Note: the PDK is modified. The flow below ran on ASAP7 with modified .lib files, in which the cells' delays, pin capacitances and power were randomly rescaled. The results are therefore not those of the original ASAP7. The other PDK files (.lef, .gds, wire RC) are unchanged.

===== config.mk =====
export PLATFORM = asap7
export DESIGN_NAME = count_seq_ctrl
export DESIGN_NICKNAME = d
export VERILOG_FILES = /design/src/rtl/count_seq_ctrl.sv
export SDC_FILE = /design/constraint.sdc
export NUM_CORES = 1
export LEC_CHECK = 0
export BUFFER_PORTS_ARGS = -buffer_cell BUFx4_ASAP7_75t_R
export CAP_MARGIN = 15
export CORE_MARGIN = 1.2
export CORE_UTILIZATION = 40
export CORNER = TC
export CTS_CLUSTER_DIAMETER = 8
export CTS_CLUSTER_SIZE = 24
export DETAILED_ROUTE_END_ITERATION = 10
export PLACE_DENSITY = 0.62
export SLEW_MARGIN = 10
export SYNTH_ARGS = -nofsm -noshare
export SYNTH_HDL_FRONTEND = slang
export SYNTH_SLANG_ARGS = --single-unit
export TC_NLDM_LIB_FILES = /design/modified/asap7sc7p5t_AO_RVT_TT_nldm_211120.lib /design/modified/asap7sc7p5t_INVBUF_RVT_TT_nldm_220122.lib /design/modified/asap7sc7p5t_OA_RVT_TT_nldm_211120.lib /design/modified/asap7sc7p5t_SIMPLE_RVT_TT_nldm_211120.lib /design/modified/asap7sc7p5t_SEQ_RVT_TT_nldm_220123.lib

===== constraint.sdc =====
# times in ps, capacitances in fF
create_clock -name clk -period 180 [get_ports clk]
set_input_delay 27 -clock clk [delete_from_list [all_inputs] [get_ports clk]]
set_output_delay 27 -clock clk [all_outputs]
set_load 2 [all_outputs]

===== src/rtl/count_seq_ctrl.sv =====
// count_seq_ctrl: shares one WIDTH-bit counter between two requesters.
// A round-robin arbiter grants one requester, which runs a bounded count
// in its latched mode. A done pulse is returned when the run completes.
// Ports:
//   clk            rising-edge clock
//   clear          asynchronous active-high reset
//   req[1:0]       level requests, held for the whole run
//   mode0/len0     requester 0 count mode / step count, sampled at grant
//   mode1/len1     requester 1 count mode / step count, sampled at grant
//   gnt[1:0]       one-hot grant (registered)
//   q[WIDTH-1:0]   counter value (registered)
//   busy           high whenever the controller is not idle
//   done[1:0]      one-cycle completion pulse to the granted requester
module count_seq_ctrl #(
  parameter int unsigned WIDTH = 3
) (
  input  logic             clk,
  input  logic             clear,
  input  logic [1:0]       req,
  input  logic [1:0]       mode0,
  input  logic [WIDTH-1:0] len0,
  input  logic [1:0]       mode1,
  input  logic [WIDTH-1:0] len1,
  output logic [1:0]       gnt,
  output logic [WIDTH-1:0] q,
  output logic             busy,
  output logic [1:0]       done
);

  typedef enum logic [1:0] {IDLE, RUN, DONE} state_t;

  state_t           r_state, w_state_nx;
  logic             r_ptr,   w_ptr_nx;
  logic             r_sel,   w_sel_nx;
  logic [1:0]       r_mode,  w_mode_nx;
  logic [WIDTH-1:0] r_rem,   w_rem_nx;
  logic [1:0]       r_gnt,   w_gnt_nx;
  logic [WIDTH-1:0] r_q,     w_q_nx;
  logic [1:0]       r_done,  w_done_nx;
  logic             w_winner;
  logic [WIDTH-1:0] w_step;

  // Next Gray code: decode to binary, increment, re-encode.
  function automatic logic [WIDTH-1:0] f_gray_inc(input logic [WIDTH-1:0] g);
    logic [WIDTH-1:0] b;
    b[WIDTH-1] = g[WIDTH-1];
    for (int i = int'(WIDTH) - 2; i >= 0; i--) begin
      b[i] = b[i+1] ^ g[i];
    end
    b = b + WIDTH'(1);
    return b ^ (b >> 1);
  endfunction

  // Both requesting: the pointer decides; otherwise the lone requester wins.
  assign w_winner = (req == 2'b11) ? r_ptr : req[1];

  // One counter step in the latched mode; mode 11 behaves as binary up.
  always_comb begin
    case (r_mode)
      2'b01:   w_step = r_q - WIDTH'(1);
      2'b10:   w_step = f_gray_inc(r_q);
      default: w_step = r_q + WIDTH'(1);
    endcase
  end

  // Next-state and next-output logic.
  always_comb begin
    w_state_nx = r_state;
    w_ptr_nx   = r_ptr;
    w_sel_nx   = r_sel;
    w_mode_nx  = r_mode;
    w_rem_nx   = r_rem;
    w_gnt_nx   = r_gnt;
    w_q_nx     = r_q;
    w_done_nx  = 2'b00;
    case (r_state)
      IDLE: begin
        if (|req) begin
          w_sel_nx   = w_winner;
          w_mode_nx  = w_winner ? mode1 : mode0;
          // A length of 0 wraps through the decrement to a full 2^WIDTH run.
          w_rem_nx   = w_winner ? len1 : len0;
          w_q_nx     = '0;
          w_gnt_nx   = w_winner ? 2'b10 : 2'b01;
          w_state_nx = RUN;
        end
      end
      RUN: begin
        if (!req[r_sel]) begin
          // Abort: q freezes, no done pulse, pointer passes on.
          w_gnt_nx   = 2'b00;
          w_ptr_nx   = ~r_sel;
          w_state_nx = IDLE;
        end else begin
          w_q_nx   = w_step;
          w_rem_nx = r_rem - WIDTH'(1);
          if (r_rem == WIDTH'(1)) begin
            w_done_nx  = r_gnt;
            w_state_nx = DONE;
          end
        end
      end
      DONE: begin
        w_gnt_nx   = 2'b00;
        w_ptr_nx   = ~r_sel;
        w_state_nx = IDLE;
      end
      default: begin
        w_gnt_nx   = 2'b00;
        w_state_nx = IDLE;
      end
    endcase
  end

  // State and output registers.
  always_ff @(posedge clk or posedge clear) begin
    if (clear) begin
      r_state <= IDLE;
      r_ptr   <= 1'b0;
      r_sel   <= 1'b0;
      r_mode  <= 2'b00;
      r_rem   <= '0;
      r_gnt   <= 2'b00;
      r_q     <= '0;
      r_done  <= 2'b00;
    end else begin
      r_state <= w_state_nx;
      r_ptr   <= w_ptr_nx;
      r_sel   <= w_sel_nx;
      r_mode  <= w_mode_nx;
      r_rem   <= w_rem_nx;
      r_gnt   <= w_gnt_nx;
      r_q     <= w_q_nx;
      r_done  <= w_done_nx;
    end
  end

  assign gnt  = r_gnt;
  assign q    = r_q;
  assign done = r_done;
  assign busy = (r_state != IDLE);

endmodule


===== asap7_excerpts/config.mk =====
# From asap7/config.mk (excerpt)
# A value set with ?= is a default, which the design's own settings replace.
export DONT_USE_CELLS          = *x1p*_ASAP7* *xp*_ASAP7*
export DONT_USE_CELLS          += SDF* ICG*
export PLACE_DENSITY ?= 0.60
export MIN_ROUTING_LAYER       ?= M2
export MIN_CLK_ROUTING_LAYER   ?= M4
export MAX_ROUTING_LAYER       ?= M7

===== asap7_excerpts/tech.lef =====
# From asap7/lef/asap7_tech_1x_201209.lef (excerpt)
LAYER M2
  TYPE ROUTING ;
  DIRECTION HORIZONTAL ;
  WIDTH 0.018 ;
  PITCH 0.045 0.036 ;
END M2
LAYER M3
  TYPE ROUTING ;
  DIRECTION VERTICAL ;
  PITCH 0.036 ;
  WIDTH 0.018 ;
END M3
LAYER M4
  TYPE ROUTING ;
  DIRECTION HORIZONTAL ;
  PITCH 0.048 ;
  WIDTH 0.024 ;
END M4
LAYER M5
  TYPE ROUTING ;
  DIRECTION VERTICAL ;
  PITCH 0.048 ;
  WIDTH 0.024 ;
END M5
LAYER M6
  TYPE ROUTING ;
  DIRECTION HORIZONTAL ;
  PITCH 0.064 ;
  WIDTH 0.032 ;
END M6
LAYER M7
  TYPE ROUTING ;
  DIRECTION VERTICAL ;
  PITCH 0.064 ;
  WIDTH 0.032 ;
  TYPE ROUTING ;
  DIRECTION VERTICAL ;
END M7
# From asap7/lef/asap7sc7p5t_28_R_1x_220121a.lef (excerpt)
SITE asap7sc7p5t
  CLASS CORE ;
  SIZE 0.054 BY 0.270 ;
END asap7sc7p5t

===== asap7_excerpts/setRC.tcl =====
# From asap7/setRC.tcl (excerpt)
# kohm/um and fF/um, for estimates until the routed wires are extracted.
set_layer_rc -layer M2 -resistance 4.62311E-02 -capacitance 1.84542E-01
set_layer_rc -layer M3 -resistance 3.63251E-02 -capacitance 1.53955E-01
set_layer_rc -layer M4 -resistance 2.03083E-02 -capacitance 1.89434E-01
set_layer_rc -layer M5 -resistance 1.93005E-02 -capacitance 1.71593E-01
set_layer_rc -layer M6 -resistance 1.18619E-02 -capacitance 1.76146E-01
set_layer_rc -layer M7 -resistance 1.25311E-02 -capacitance 1.47030E-01
set_wire_rc -signal -resistance 3.23151E-02 -capacitance 1.73323E-01
set_wire_rc -clock -resistance 5.13971E-02 -capacitance 1.44549E-01

===== asap7_excerpts/modified/cells.lib =====
/* Modified .lib (not the original ASAP7 values) */
/* An excerpt, not the whole library; the values are the modified ones that the flow read. Cells:
   for some kinds of gate, the type with the most total area after synthesis of the first run. Some
   cells of the worst setup path after layout of the first run are included. Delay tables are given
   for some arcs of that path, cut to the rows and columns near its slews and loads. Further tables
   are examples, with their first few index points only. Units and nominal conditions, the same in
   each file, are given once. Other cells, attributes and tables are omitted. */
/* /design/modified/asap7sc7p5t_AO_RVT_TT_nldm_211120.lib (modified) */
library (asap7sc7p5t_AO_RVT_TT_nldm_211120) {
  delay_model : table_lookup;
  capacitive_load_unit (1,ff);
  leakage_power_unit : "1pW";
  time_unit : "1ps";
  voltage_unit : "1V";
  input_threshold_pct_fall : 50;
  input_threshold_pct_rise : 50;
  nom_voltage : 0.7;
  output_threshold_pct_fall : 50;
  output_threshold_pct_rise : 50;
  slew_lower_threshold_pct_fall : 10;
  slew_lower_threshold_pct_rise : 10;
  slew_upper_threshold_pct_fall : 90;
  slew_upper_threshold_pct_rise : 90;
  lu_table_template (delay_template_7x7_x1) {
    variable_1 : input_net_transition;
    variable_2 : total_output_net_capacitance;
  }
  power_lut_template (power_template_7x7_x1) {
    variable_1 : input_transition_time;
    variable_2 : total_output_net_capacitance;
  }
  cell (AO21x1_ASAP7_75t_R) {
    area : 0.08748;
    leakage_power () {
      value : 105.56;
    }
    pin (Y) {
      direction : output;
      function : "(A1 * A2) + (B)";
      timing () {
        related_pin : "A1";
        timing_sense : positive_unate;
        timing_type : combinational;
        cell_rise (delay_template_7x7_x1) {
          index_1 ("5, 10, 20");
          index_2 ("0.72, 1.44");
          values ( \
            "10.602, 12.6828", \
            "11.3064, 13.3863", \
            "12.6004, 14.6825" \
          );
        }
      }
      internal_power () {
        related_pin : "B";
        when : "(!A1 * !A2)";
        rise_power (power_template_7x7_x1) {
          index_1 ("5, 10");
          index_2 ("0.72, 1.44");
          values ( \
            "0.175865, 0.182919", \
            "0.168627, 0.175282" \
          );
        }
      }
    }
    pin (A1) {
      direction : input;
      capacitance : 0.611627;
    }
    pin (A2) {
      direction : input;
      capacitance : 0.627022;
    }
    pin (B) {
      direction : input;
      capacitance : 0.627811;
    }
  }
}
/* /design/modified/asap7sc7p5t_INVBUF_RVT_TT_nldm_220122.lib (modified) */
library (asap7sc7p5t_INVBUF_RVT_TT_nldm_211120) {
  lu_table_template (delay_template_7x7_x1) {
    variable_1 : input_net_transition;
    variable_2 : total_output_net_capacitance;
  }
  power_lut_template (power_template_7x7_x1) {
    variable_1 : input_transition_time;
    variable_2 : total_output_net_capacitance;
  }
  cell (BUFx3_ASAP7_75t_R) {
    area : 0.08748;
    pin (Y) {
      direction : output;
      function : "A";
      timing () {
        related_pin : "A";
        timing_sense : positive_unate;
        timing_type : combinational;
        cell_fall (delay_template_7x7_x1) {
          index_1 ("10, 20, 40, 80");
          index_2 ("2.88, 5.76, 11.52");
          values ( \
            "14.3965, 17.0265, 21.6973", \
            "16.9655, 19.581, 24.1333", \
            "21.3903, 24.0925, 28.7807", \
            "27.5153, 30.3752, 35.2237" \
          );
        }
      }
    }
    pin (A) {
      direction : input;
      capacitance : 0.969569;
    }
  }
  cell (BUFx4_ASAP7_75t_R) {
    area : 0.10206;
    pin (Y) {
      direction : output;
      function : "A";
      timing () {
        related_pin : "A";
        timing_sense : positive_unate;
        timing_type : combinational;
        cell_rise (delay_template_7x7_x1) {
          index_1 ("20, 40");
          index_2 ("2.88, 5.76");
          values ( \
            "20.284, 22.9498", \
            "24.9274, 27.5936" \
          );
        }
      }
    }
    pin (A) {
      direction : input;
      capacitance : 0.829677;
    }
  }
  cell (BUFx6f_ASAP7_75t_R) {
    area : 0.1458;
    leakage_power () {
      value : 634.372;
    }
    pin (Y) {
      direction : output;
      function : "A";
    }
    pin (A) {
      direction : input;
      capacitance : 1.85242;
    }
  }
  cell (INVx1_ASAP7_75t_R) {
    area : 0.04374;
    leakage_power () {
      value : 69.576;
    }
    pin (Y) {
      direction : output;
      function : "!A";
      timing () {
        related_pin : "A";
        timing_sense : negative_unate;
        timing_type : combinational;
        cell_rise (delay_template_7x7_x1) {
          index_1 ("5, 10, 20");
          index_2 ("0.72, 1.44");
          values ( \
            "3.93708, 5.60951", \
            "4.95864, 6.62106", \
            "6.60812, 8.7031" \
          );
        }
      }
      internal_power () {
        related_pin : "A";
        rise_power (power_template_7x7_x1) {
          index_1 ("5, 10, 20");
          index_2 ("0.72, 1.44");
          values ( \
            "0.119144, 0.122262", \
            "0.113912, 0.116853", \
            "0.112078, 0.113937" \
          );
        }
      }
    }
    pin (A) {
      direction : input;
      capacitance : 0.731515;
    }
  }
}
/* /design/modified/asap7sc7p5t_OA_RVT_TT_nldm_211120.lib (modified) */
library (asap7sc7p5t_OA_RVT_TT_nldm_211120) {
  lu_table_template (delay_template_7x7_x1) {
    variable_1 : input_net_transition;
    variable_2 : total_output_net_capacitance;
  }
  cell (OA21x2_ASAP7_75t_R) {
    area : 0.10206;
    leakage_power () {
      value : 136.923;
    }
    pin (Y) {
      direction : output;
      function : "(A1 * B) + (A2 * B)";
      timing () {
        related_pin : "A1";
        timing_sense : positive_unate;
        timing_type : combinational;
        cell_rise (delay_template_7x7_x1) {
          index_1 ("5, 10, 20");
          index_2 ("1.44, 2.88, 5.76");
          values ( \
            "15.9865, 18.7817, 23.633", \
            "17.1392, 19.9324, 24.7778", \
            "19.6481, 22.3989, 27.2528" \
          );
        }
      }
    }
    pin (A1) {
      direction : input;
      capacitance : 0.809839;
    }
    pin (A2) {
      direction : input;
      capacitance : 0.853941;
    }
    pin (B) {
      direction : input;
      capacitance : 0.836075;
    }
  }
}
/* /design/modified/asap7sc7p5t_SIMPLE_RVT_TT_nldm_211120.lib (modified) */
library (asap7sc7p5t_SIMPLE_RVT_TT_nldm_211120) {
  lu_table_template (delay_template_7x7_x1) {
    variable_1 : input_net_transition;
    variable_2 : total_output_net_capacitance;
  }
  cell (AND5x1_ASAP7_75t_R) {
    area : 0.11664;
    leakage_power () {
      value : 90.485;
    }
    pin (Y) {
      direction : output;
      function : "(A * B * C * D * E)";
      timing () {
        related_pin : "A";
        timing_sense : positive_unate;
        timing_type : combinational;
        cell_rise (delay_template_7x7_x1) {
          index_1 ("5, 10");
          index_2 ("5.76, 11.52, 23.04");
          values ( \
            "37.9942, 54.2314, 85.7428", \
            "38.76, 54.9875, 86.5267" \
          );
        }
      }
    }
    pin (A) {
      direction : input;
      capacitance : 0.72679;
    }
    pin (B) {
      direction : input;
      capacitance : 0.659403;
    }
    pin (C) {
      direction : input;
      capacitance : 0.658095;
    }
    pin (D) {
      direction : input;
      capacitance : 0.660124;
    }
    pin (E) {
      direction : input;
      capacitance : 0.712084;
    }
  }
  cell (NAND2x1_ASAP7_75t_R) {
    area : 0.08748;
    leakage_power () {
      value : 81.1996;
    }
    pin (Y) {
      direction : output;
      function : "(!A) + (!B)";
    }
    pin (A) {
      direction : input;
      capacitance : 1.52488;
    }
    pin (B) {
      direction : input;
      capacitance : 1.52511;
    }
  }
  cell (NAND2x2_ASAP7_75t_R) {
    area : 0.1458;
    pin (Y) {
      direction : output;
      function : "(!A) + (!B)";
      timing () {
        related_pin : "B";
        timing_sense : negative_unate;
        timing_type : combinational;
        cell_rise (delay_template_7x7_x1) {
          index_1 ("20, 40, 80");
          index_2 ("1.44, 2.88, 5.76");
          values ( \
            "10.4916, 13.1971, 17.7851", \
            "14.0285, 17.6642, 23.464", \
            "19.0535, 24.1003, 31.9094" \
          );
        }
      }
    }
    pin (A) {
      direction : input;
      capacitance : 2.95996;
    }
    pin (B) {
      direction : input;
      capacitance : 3.14086;
    }
  }
  cell (NOR2x1_ASAP7_75t_R) {
    area : 0.08748;
    leakage_power () {
      value : 72.2153;
    }
    pin (Y) {
      direction : output;
      function : "(!A * !B)";
      timing () {
        related_pin : "A";
        timing_sense : negative_unate;
        timing_type : combinational;
        cell_rise (delay_template_7x7_x1) {
          index_1 ("5, 10, 20");
          index_2 ("0.72, 1.44, 2.88");
          values ( \
            "5.41275, 7.04902, 10.2725", \
            "6.28966, 7.93885, 11.1791", \
            "7.68195, 9.51706, 12.7747" \
          );
        }
      }
    }
    pin (A) {
      direction : input;
      capacitance : 1.09148;
    }
    pin (B) {
      direction : input;
      capacitance : 1.10873;
    }
  }
  cell (OR3x1_ASAP7_75t_R) {
    area : 0.08748;
    leakage_power () {
      value : 74.0899;
    }
    pin (Y) {
      direction : output;
      function : "(A) + (B) + (C)";
      timing () {
        related_pin : "A";
        timing_sense : positive_unate;
        timing_type : combinational;
        cell_rise (delay_template_7x7_x1) {
          index_1 ("5, 10");
          index_2 ("0.72, 1.44");
          values ( \
            "7.84977, 9.65535", \
            "8.83844, 10.6406" \
          );
        }
      }
    }
    pin (A) {
      direction : input;
      capacitance : 0.668405;
    }
    pin (B) {
      direction : input;
      capacitance : 0.62496;
    }
    pin (C) {
      direction : input;
      capacitance : 0.625283;
    }
  }
  cell (TIEHIx1_ASAP7_75t_R) {
    area : 0.04374;
    leakage_power () {
      value : 1.23633;
    }
    pin (H) {
      direction : output;
      function : "1";
    }
  }
  cell (XOR2x2_ASAP7_75t_R) {
    area : 0.16038;
    leakage_power () {
      value : 303.905;
    }
    pin (Y) {
      direction : output;
      function : "(A * !B) + (!A * B)";
      timing () {
        related_pin : "A";
        timing_sense : positive_unate;
        timing_type : combinational;
        when : "!B";
        cell_rise (delay_template_7x7_x1) {
          index_1 ("5, 10, 20");
          index_2 ("1.44, 2.88");
          values ( \
            "12.7665, 14.9317", \
            "13.4351, 15.5987", \
            "14.6747, 16.8283" \
          );
        }
      }
    }
    pin (A) {
      direction : input;
      capacitance : 1.37205;
    }
    pin (B) {
      direction : input;
      capacitance : 1.44833;
    }
  }
}
/* /design/modified/asap7sc7p5t_SEQ_RVT_TT_nldm_220123.lib (modified) */
library (asap7sc7p5t_SEQ_RVT_TT_nldm_220123) {
  lu_table_template (delay_template_7x7) {
    variable_1 : input_net_transition;
    variable_2 : total_output_net_capacitance;
  }
  power_lut_template (passive_power_template_7x1) {
    variable_1 : input_transition_time;
  }
  cell (DFFASRHQNx1_ASAP7_75t_R) {
    area : 0.37908;
    leakage_power () {
      value : 369.35;
    }
    pin (QN) {
      direction : output;
      function : "IQN";
      timing () {
        related_pin : "CLK";
        timing_sense : non_unate;
        timing_type : rising_edge;
        cell_fall (delay_template_7x7) {
          index_1 ("20, 40, 80");
          index_2 ("1.44, 2.88, 5.76");
          values ( \
            "43.6197, 49.8913, 59.159", \
            "47.5285, 53.802, 63.0725", \
            "53.1991, 59.4743, 68.7474" \
          );
        }
      }
    }
    pin (CLK) {
      direction : input;
      capacitance : 0.675833;
      internal_power () {
        when : "(!D * !RESETN * !SETN * !QN)";
        rise_power (passive_power_template_7x1) {
          index_1 ("5, 10");
          values ( \
            "0.357799, 0.353905" \
          );
        }
      }
    }
    pin (D) {
      direction : input;
      capacitance : 0.820051;
    }
    pin (RESETN) {
      direction : input;
      capacitance : 1.08009;
    }
    pin (SETN) {
      direction : input;
      capacitance : 1.576;
    }
    ff (IQN,IQNN) {
      clear : "!SETN";
      clocked_on : "CLK";
      next_state : "!D";
      preset : "!RESETN";
    }
  }
}

Results with the modified .lib:
=== Cells and area after synthesis of the first run, for the excerpt's cell types ===
{| class="wikitable"
|+ Cells by type
! library cell !! count !! area (um^2)
|-
| DFFASRHQNx1 || 16 || 6.065
|-
| AO21x1 || 12 || 1.050
|-
| INVx1 || 20 || 0.875
|-
| OA21x2 || 7 || 0.714
|-
| NAND2x1 || 7 || 0.612
|-
| AND5x1 || 4 || 0.467
|-
| OR3x1 || 5 || 0.437
|-
| XOR2x2 || 2 || 0.321
|-
| BUFx6f || 2 || 0.292
|-
| NAND2x2 || 2 || 0.292
|-
| BUFx3 || 2 || 0.175
|-
| NOR2x1 || 2 || 0.175
|-
| TIEHIx1 || 1 || 0.044
|-
| types not in the excerpt (22) || 44 || 5.511
|-
| total || 126 || 17.029
|}

=== Worst setup path after layout of the first run, arc by arc ===
Loads are pin plus wire capacitance. Wire resistance can move a delay away from a plain table lookup.

* Path type: reg-to-output
* Launch clock arrival: 33.9 ps

{| class="wikitable"
|+ Arcs
! library cell !! arc !! transitions !! input wire delay (ps) !! input slew (ps) !! fanout !! load (fF) !! cell delay (ps) !! output arrival (ps)
|-
| DFFASRHQNx1 || CLK to QN || rise to fall || 0.0 || 25.1 || 2 || 2.47 || 49.0 || 82.9
|-
| BUFx3 || A to Y || fall to fall || 0.1 || 24.7 || 8 || 9.39 || 22.6 || 105.7
|-
| NAND2x2 || B to Y || fall to rise || 1.5 || 20.2 || 4 || 4.60 || 15.8 || 123.0
|-
| BUFx4 || A to Y || rise to rise || 0.6 || 21.4 || 1 || 2.21 || 19.9 || 143.5
|}

* Arrival time: 143.7 ps
* Required time: 153.0 ps
* Slack: 9.3 ps

Results with the modified .lib:
==> summary.txt, run 1 <==
Critical path
  – RR Endpoint: q[2]
  – R2R depth: 4
  – Crit path DAT: 144 ps
  – Critical path class: reg2out
  – Critical path launch point type: register
  – Critical Path Sink Type: output pin
  – Reg2reg start: r_state[0]
  – Worst Path Required: 153 ps
  – Maximum fanout along the worst path: 8
  – R2r setup slk: 25 ps

Cells and area
  – Finished Layout Cells: 212
  – Ant diodes: 0
  – Commonest non-fill, non-tap cell in the layout: BUFx4
  – Area Growth Syn to Fin: 25.3%
  – Most frequent cells in the layout: BUFx4, INVx1, DFFASRHQNx1, TIEHIx1, AO21x1
  – Share of cells above drive strength 1: 36.1%
  – NumNets Final: 182

Clock network
  – Hold buffer count at cts: 0
  – Reg clk slew, reported paths: 25 ps
  – Clk sinks: 16
  – Num CTS Buffers: 3
  – Maximum clock path buffer count: 2
  – Resized Gates After CTS: 0
  – Clock Tree Root: BUFx2
  – CTS tree: built
  – Setup bufs post-CTS: 1
  – Htree depth: 1
  – Later-pin clock latency in the skew report: 34 ps

Global route
  – Remaining global-route overflow: 0
  – First-pass GRT wire length: 596 um
  – Tot GR Track Use: 5.89%
  – Number of global-route vias before repair: 1254
  – Largest net degree at the start of global routing: 17

Floorplanning
  – Number of I/O pins: 22
  – Core ar.: 40.2 um2
  – Full die area: 79.6 um2
  – Starting Density: 42.3%
  – Std cell rows: 23
  – Die H: 8.92 um
  – Die width: 8.92 um

Job
  – Max-cap viol count: 0

Pwr
  – Logic pwr share: 65.0%
  – Cell area power density: 45800 nW/um2
  – Sw Ratio: 38.7%
  – Reg power frac: 27.8%
  – Clock power share: 7.2%
  – Leak: 17.2 nW
  – Max rail drop VDD: 10.9 mV
  – Switch Pwr: 0.378 mW
  – Internal: 0.600 mW

Place
  – Pre-CTS setup slack: 18.1 ps
  – Post-detail-place hpwl: 288 um
  – Routability Congestion: 0.486
  – Placed cells: 208
  – Buffers on Ports: 21

Logic synthesis
  – Mapped Cells: 126
  – Syn Area/Cell: 0.135 um2
  – Post-synth top area cell: DFFASRHQNx1
  – Synth Warn #: 1
  – Synthesized cell area: 17.0 um2
  – Synth top area share: 35.6%
  – Ys flop type: DFFASRHQNx1
  – Async SR Flop Fraction: 100%
  – Unique masters post-synth: 35
  – Sequential cell area fraction in the yosys report: 35.6%
  – Synthesis-stage register bit count: 16
  – Synth area leaders: DFFASRHQNx1, AO21x1, INVx1

Timing
  – Final hold slack: 23.9 ps
  – Rel. slew slack: 66.1%
  – Worst-margin pin slew: 109 ps
  – FMAX: 5.86 GHz
  – Min setup slack post-route: 9.27 ps
  – Final worst path period share: 94.9%
  – Setup TNS: 0 ps
  – Minimum clock period: 171 ps
  – Worst Clk Skew: 3.25 ps
  – RSZ-0062 raised after global routing: no
  – Pins over their slew limit: 0
  – Final Hold Vio Count: 0
  – Final Setup Violations: 0

Min path
  – Hold endpoint: r_rem[1]
  – Min-Delay Path Depth: 3
  – Hold path start: len0[1]
  – Min-delay worst type: in2reg

Detailed routing
  – WL per Instance: 1.73 um
  – Detailed-route via count: 1373
  – Drt via density: 6.48
  – Number of iterations in the first detailed-routing pass: 4
  – Drt total wl: 367 um
  – Residual DRC count: 0
  – Routed Antenna Nets: 0
  – Starting DRT DRC Count: 36

Status
  – Status: finished clean
## power groups by stage
| stage | Combinational (mW) | Clock [mW] | Sequential (mW) |
|---|---|---|---|
| CTS | 0.634 | 0.0720 | 0.272 |
| global placement | 0.623 | 0 | 0.279 |
| finish | 0.636 | 0.0702 | 0.272 |
| floorplan | 0.512 | 0 | 0.280 |
| detailed placement | 0.626 | 0 | 0.280 |
| global route | 0.658 | 0.0746 | 0.277 |
## synth_stat cells, drive strengths merged (4+ instances only)
library cell and n:
AO21 13, DFFASRHQN 16, BUF 5, AO221 4
OA21 7, INV 21, NAND2 9, AND3 5
OR3 5, AO32 4, AND2 4, AND5 4
OA211 6
## worst max path at each step
stage,from,endpoint,slack (ps),cells after the start
floorplan,r_state[0],done[0],17,4
global placement,r_state[1],r_rem[2],19,4
detailed placement,r_state[1],r_rem[2],18,4
CTS,r_state[0],busy,9,3
global route,r_state[0],busy,5,3
finish,r_state[0],busy,9,3
## critical path, stage by stage (launching register included)
cell and delay, ps:
DFFASRHQNx1 49, BUFx3 23, NAND2x2 16, BUFx4 20
## cell type report
type | count | area [um2]
clock buffer | 3 | 0.219
fill | 225 | 18.9
inverter | 21 | 0.933
multi-input combinational | 83 | 9.40
sequential | 16 | 6.07
tap | 46 | 1.34
tie | 16 | 0.700
timing repair buffer | 27 | 2.67
## cell families after synthesis
| kind of cell | share of synthesized area, % |
|---|---|
| other cells | 0.257 |
| simple gates | 21.9 |
| xor+xnor | 2.83 |
| compound gates | 30.5 |
| buf+inv | 8.90 |
| flops | 35.6 |
## stage by stage
step                      instance area [um2]  utilization (%)  power (mW)
after global routing                     21.3             53.0        1.01
after detailed placement                 21.0             52.2       0.906
after CTS                                21.3             53.0       0.978
final                                    21.3             53.0       0.978
after floorplan                          17.7                -       0.792
after global placement                   21.0             52.2       0.902
## metal layers
layer / vias to the layer above / wire length (um) / track usage, %
M1: 518 / - / -
M2: 753 / 146 / 14.0
M3: 89 / 171 / 10.7
M4: 13 / 38 / 2.14
M5: 0 / 10 / 1.96
M6: 0 / 0 / 0
M7: - / 0 / 0
## flip-flops by register name (all words and copies together) (netlist names)
| name | cells |
|---|---|
| q | 3 |
| done | 2 |
| gnt | 2 |
| r_rem | 3 |
| r_state | 2 |
| r_sel | 1 |
| r_ptr | 1 |
| r_mode | 2 |
Note: power is estimated with default switching activity, not from simulation.
==> run 2: changes to the inputs <==
--- a/config.mk
+++ b/config.mk
@@ -7,6 +7,7 @@
 export LEC_CHECK = 0
 export BUFFER_PORTS_ARGS = -buffer_cell BUFx4_ASAP7_75t_R
 export CAP_MARGIN = 15
+export CORE_ASPECT_RATIO = 1.25
 export CORE_MARGIN = 1.2
 export CORE_UTILIZATION = 40
 export CORNER = TC
Results with the modified .lib:
==> run 2 against run 1 <==
  * Setup slack got worse by 1.5 ps
  * Flip-flop and latch count stayed put
  * Final area is 0.82% higher
  * Core utilization about the same
  * Global-route usage shrank 0.48 points
  * Register-to-register slack about the same
  * Die area up 0.24%
  * Combinational power shrank 2%
  * Non-clock buffer count is 2 lower
  * Worst hold slack got worse by 2.4 ps
  * Clock skew increased by 0.41 ps
  * Critical path type unchanged
  * Largest cell class unchanged
==> summary.txt, run 2 (same netlist as run 1, synthesis figures left out) <==
Clock network
  – Later-pin clock latency in the skew report: 35 ps (about the same)
  – Clk sinks: 16 (unchanged)
  – Reg clk slew, reported paths: 27 ps (+2 ps)
  – Clock Tree Root: BUFx2
  – CTS tree: built
  – Hold buffer count at cts: 0 (unchanged)
  – Setup bufs post-CTS: 0 (-1)
  – Resized Gates After CTS: 0 (unchanged)
  – Htree depth: 1 (unchanged)
  – Maximum clock path buffer count: 2 (unchanged)
  – Num CTS Buffers: 3 (unchanged)

Detailed routing
  – Number of iterations in the first detailed-routing pass: 4 (unchanged)
  – Starting DRT DRC Count: 35 (-2.8%)
  – Residual DRC count: 0 (unchanged)
  – Drt via density: 6.13 (-5.3%)
  – Drt total wl: 343 um (-6.5%)
  – WL per Instance: 1.58 um (-8.7%)
  – Routed Antenna Nets: 0 (unchanged)
  – Wire length on M3: 182 um (+6.4%)
  – M4 WL: 24 um (-37%)
  – Detailed-route via count: 1331 (-3.1%)
  – WL M2: 123 um (-16%)

Critical path
  – Worst path max stage delay: 50 ps (about the same)
  – Crit path max-delay family: flip-flops
  – Critical path launch point type: register
  – Critical Path Sink Type: output pin
  – Critical path class: reg2out
  – Worst Path Required: 153 ps (about the same)
  – RR Endpoint: q[1]
  – R2r setup slk: 26 ps (about the same)
  – R2R depth: 4 (unchanged)
  – Crit path DAT: 145 ps (+2 ps)
  – Buf/Inv on CP: 2 (unchanged)
  – Reg2reg start: q[1]
  – CP Cell Sequence: BUFx3 > NAND2x2 > BUFx4
  – Crit-path slowest cell: DFFASRHQNx1
  – Maximum fanout along the worst path: 8 (unchanged)

Timing
  – RSZ-0062 raised after global routing: no
  – Final Setup Violations: 0 (unchanged)
  – Minimum clock period: 172 ps (+1.53 ps)
  – Final Hold Vio Count: 0 (unchanged)
  – Final worst path period share: 95.7% (+0.85 points)
  – Worst Clk Skew: 3.66 ps (+0.410 ps)
  – Pins over their slew limit: 0 (unchanged)
  – Setup TNS: 0 ps (unchanged)
  – Rel. slew slack: 66.9% (+0.84 points)
  – Worst-margin pin slew: 106 ps (-2.68 ps)
  – FMAX: 5.81 GHz (-0.89%)

Place
  – Routability Congestion: 0.483 (-0.66%)
  – DP Area: 21.1 um2 (+0.42%)
  – Post-detail-place hpwl: 275 um (-4.4%)
  – Buffers on Ports: 21 (unchanged)

Floorplanning
  – Die width: 8.24 um (-7.7%)
  – Full die area: 79.8 um2 (+0.24%)
  – Number of I/O pins: 22 (unchanged)
  – Std cell rows: 26 (+13%)
  – Die H: 9.69 um (+8.6%)
  – Core ar.: 40.6 um2 (+0.80%)
  – Starting Density: 42.0% (-0.33 points)

Job
  – Max-cap viol count: 0 (unchanged)

Cells and area
  – NumNets Final: 180 (-1.1%)
  – Most frequent cells in the layout: BUFx4, INVx1, DFFASRHQNx1, TIEHIx1, AO21x1
  – Commonest non-fill, non-tap cell in the layout: BUFx4
  – Cell area after layout: 21.5 um2 (+0.82%)
  – Share of cells above drive strength 1: 35.8% (-0.39 points)
  – Ant diodes: 0 (unchanged)
  – Area Growth Syn to Fin: 26.3%

Pwr
  – Leak: 17.0 nW (-1.0%)
  – Cell area power density: 46300 nW/um2 (+1.0%)
  – Max rail drop VDD: 18.0 mV (+66%)

Global route
  – Tot GR Track Use: 5.41% (-0.48 points)
  – Number of global-route vias before repair: 1236 (-1.4%)
  – Largest net degree at the start of global routing: 17 (unchanged)
  – Remaining global-route overflow: 0 (unchanged)
  – First-pass GRT wire length: 560 um (-6.0%)

Min path
  – Min-delay worst type: in2async

Status
  – Status: finished clean
run 2: changes by cell type in the layout (fill, tap and decap cells not counted):
cell   change
BUFx3      -2
BUFx8      +1
run 2: layer usage:
metal	vias to the layer above	share of wire (%)	track usage, %
M3	77	53	11.2
M7	-	0	0
M5	0	3.8	2.21
M6	0	0	0
M4	16	7.0	1.71
M1	515	-	-
M2	723	36	11.1
run 2: stage by stage:
step	util (%)	power, mW	cells	hold slack [ps]	worst slack (ps)
final	53.0	0.996	217	21.5	7.74
after CTS	53.0	0.998	217	21.4	8.14
after floorplan	-	0.792	141	41.3	17.2
after global placement	52.0	0.896	213	46.3	28.4
after global routing	53.0	1.03	217	21.2	3.89
after detailed placement	52.0	0.899	213	46.5	26.1
run 2: cell type report:
class                      instances  area (um2)
multi-input combinational         83        9.40
timing repair buffer              25        2.49
inverter                          21       0.933
clock buffer                       4       0.394
tie                               16       0.700
sequential                        16        6.07
tap                               52        1.52
fill                             224        19.1
run 2: worst max-delay path by stage:
| stage | start | end | depth (start not counted) |
|---|---|---|---|
| 5_1_grt | r_state[0] | busy | 3 |
| 6_report | r_state[0] | busy | 3 |
| 3_3_place_gp | r_state[1] | r_rem[2] | 5 |
| 2_1_floorplan | r_state[0] | done[0] | 4 |
| 4_1_cts | r_state[0] | busy | 3 |
| 3_5_place_dp | r_state[1] | r_rem[2] | 5 |
run 2: worst reg2reg max path: stages (launching register included):
cell and delay, ps:
DFFASRHQNx1 68, INVx1 21, AO21x1 13, AND5x1 29, AO211x2 15
run 2: power by group:
part,internal [mW],total (mW),switching (mW),leakage [nW]
Clock,0.0553,0.101,0.0458,0.687
Combinational,0.360,0.622,0.261,12.9
Sequential,0.207,0.273,0.0661,3.41
==> run 3: changes to the inputs <==
--- a/config.mk
+++ b/config.mk
@@ -14,6 +14,7 @@
 export CTS_CLUSTER_DIAMETER = 8
 export CTS_CLUSTER_SIZE = 24
 export DETAILED_ROUTE_END_ITERATION = 10
+export MAX_ROUTING_LAYER = M5
 export PLACE_DENSITY = 0.62
 export SLEW_MARGIN = 10
 export SYNTH_ARGS = -nofsm -noshare
==> constraint.sdc (replaced) <==
# times in ps, capacitances in fF
create_clock -name clk -period 200 [get_ports clk]
set_input_delay 30 -clock clk [delete_from_list [all_inputs] [get_ports clk]]
set_output_delay 30 -clock clk [all_outputs]
set_load 2 [all_outputs]
Results with the modified .lib:
==> run 3 against run 2 <==
  * Sequential share of layout area grew 0.23 points
  * Final area down 0.81%
  * Combinational power down 14%
  * Critical path type unchanged
  * Core utilization is 0.43 points lower
  * Largest cell class unchanged
==> summary.txt, run 3 (same netlist as run 1, synthesis figures left out) <==
Status
  – Status: finished clean

Global route
  – Remaining global-route overflow: 0 (unchanged)
  – First-pass GRT wire length: 584 um (+4.3%)
  – Tot GR Track Use: 7.27% (+1.9 points)
  – Number of global-route vias before repair: 1285 (+4.0%)
  – Largest net degree at the start of global routing: 17 (unchanged)

Timing
  – Final Setup Violations: 0 (unchanged)
  – Pins over their slew limit: 0 (unchanged)
  – Final worst path period share: 97.5%
  – Worst Clk Skew: 3.20 ps (-0.463 ps)
  – RSZ-0062 raised after global routing: no
  – FMAX: 5.13 GHz
  – Setup TNS: 0 ps (unchanged)
  – Minimum clock period: 195 ps
  – Final Hold Vio Count: 0 (unchanged)
  – Rel. slew slack: 66.5% (-0.44 points)
  – Worst-margin pin slew: 107 ps (+1.41 ps)

Critical path
  – RR Endpoint: r_rem[2]
  – Critical path class: reg2out
  – Worst setup path startpoint: r_state[1]
  – R2R depth: 4 (unchanged)
  – Reg2reg start: r_state[1]
  – R2r setup slk: 35 ps (+10 ps)
  – Crit path DAT: 165 ps (+20 ps)
  – Maximum fanout along the worst path: 10 (+2)
  – Critical path launch point type: register
  – Critical Path Sink Type: output pin
  – Worst Path Required: 170 ps (+17 ps)

Floorplanning
  – Full die area: 79.8 um2 (unchanged)
  – Number of I/O pins: 22 (unchanged)
  – Std cell rows: 26 (unchanged)
  – Core ar.: 40.6 um2 (unchanged)
  – Starting Density: 42.0% (unchanged)
  – Die width: 8.24 um (unchanged)
  – Die H: 9.69 um (unchanged)

Clock network
  – Clk sinks: 16 (unchanged)
  – Maximum clock path buffer count: 2 (unchanged)
  – Htree depth: 1 (unchanged)
  – Hold buffer count at cts: 0 (unchanged)
  – Later-pin clock latency in the skew report: 34 ps (about the same)
  – Setup bufs post-CTS: 0 (unchanged)
  – Resized Gates After CTS: 0 (unchanged)
  – CTS tree: built
  – Reg clk slew, reported paths: 27 ps (about the same)
  – Clock Tree Root: BUFx2
  – Num CTS Buffers: 3 (unchanged)

Min path
  – Min-delay worst type: in2async

Cells and area
  – Area Growth Syn to Fin: 25.3%
  – Storage cell area: 6.07 um2 (unchanged)
  – Fill cells: 234 (+4.5%)
  – Share of cells above drive strength 1: 35.0% (-0.79 points)
  – Area occupied by multi-input gates: 9.40 um2 (unchanged)
  – Most frequent cells in the layout: BUFx4, INVx1, DFFASRHQNx1, TIEHIx1, AO21x1
  – Post-layout util: 52.6% (-0.43 points)
  – Ant diodes: 0 (unchanged)
  – Commonest non-fill, non-tap cell in the layout: BUFx4
  – NumNets Final: 178 (-1.1%)

Pwr
  – Pwr Total: 0.887 mW (-11%)
  – Cell area power density: 41600 nW/um2 (-10%)
  – Leak: 16.6 nW (-2.2%)
  – Max rail drop VDD: 16.4 mV (-8.7%)

Detailed routing
  – Drt total wl: 342 um (-0.29%)
  – Detailed-route via count: 1288 (-3.2%)
  – WL per Instance: 1.59 um (+0.64%)
  – Starting DRT DRC Count: 19 (-46%)
  – Number of iterations in the first detailed-routing pass: 3 (-1)
  – Routed Antenna Nets: 0 (unchanged)
  – Drt via density: 5.99 (-2.3%)
  – Residual DRC count: 0 (unchanged)

Place
  – Routability Congestion: 0.534 (+11%)
  – Post-detail-place hpwl: 276 um (+0.29%)
  – Buffers on Ports: 21 (unchanged)

Job
  – Max-cap viol count: 0 (unchanged)
run 3: layout make-up:
class                           count  share of cell area [%]
Multi-Input combinational cell     83                    44.1
Sequential cell                    16                    28.4
Timing Repair Buffer               23                    10.9
Tap cell                           52                    7.11
Inverter                           21                    4.37
Tie cell                           16                    3.28
Clock buffer                        4                    1.85
run 3: worst max-delay path by stage:
| stage | depth (start not counted) | endpoint | slack, ps |
|---|---|---|---|
| 2_1_floorplan | 4 | done[0] | 37 |
| 3_3_place_gp | 4 | r_rem[2] | 40 |
| 3_5_place_dp | 4 | r_rem[2] | 37 |
| 4_1_cts | 3 | busy | 6 |
| 5_1_grt | 3 | busy | 0.9 |
| 6_report | 3 | busy | 5 |
run 3: routing by layer:
| metal | global-route usage (%) | wire length (um) |
|---|---|---|
| M2 | 11.6 | 127 |
| M3 | 12.1 | 185 |
| M4 | 1.29 | 18 |
| M5 | 1.90 | 11 |
| M6 | - | 0 |
| M7 | - | 0 |
run 3: critical path, cell delays in order, from the launching register on:
cell and delay [ps]:
DFFASRHQNx1 69, BUFx3 25, NAND2x2 15, BUFx4 20
run 3: per-stage QoR:
| stage | setup slack (ps) | cell area [um2] | hold WS (ps) | cells |
|---|---|---|---|---|
| floorplan | 37.2 | 17.7 | 44.3 | 141 |
| CTS | 5.56 | 21.3 | 24.2 | 215 |
| detailed placement | 36.7 | 20.9 | 46.8 | 211 |
| global placement | 40.0 | 20.9 | 46.5 | 211 |
| finish | 4.99 | 21.3 | 25.0 | 215 |
| global route | 0.901 | 21.3 | 24.4 | 215 |
run 3: power breakdown:
| part | switching [mW] | internal, mW | leakage (nW) | total (mW) |
|---|---|---|---|---|
| combinational | 0.221 | 0.315 | 12.5 | 0.536 |
| sequential | 0.0738 | 0.186 | 3.41 | 0.260 |
| clock | 0.0410 | 0.0498 | 0.687 | 0.0908 |
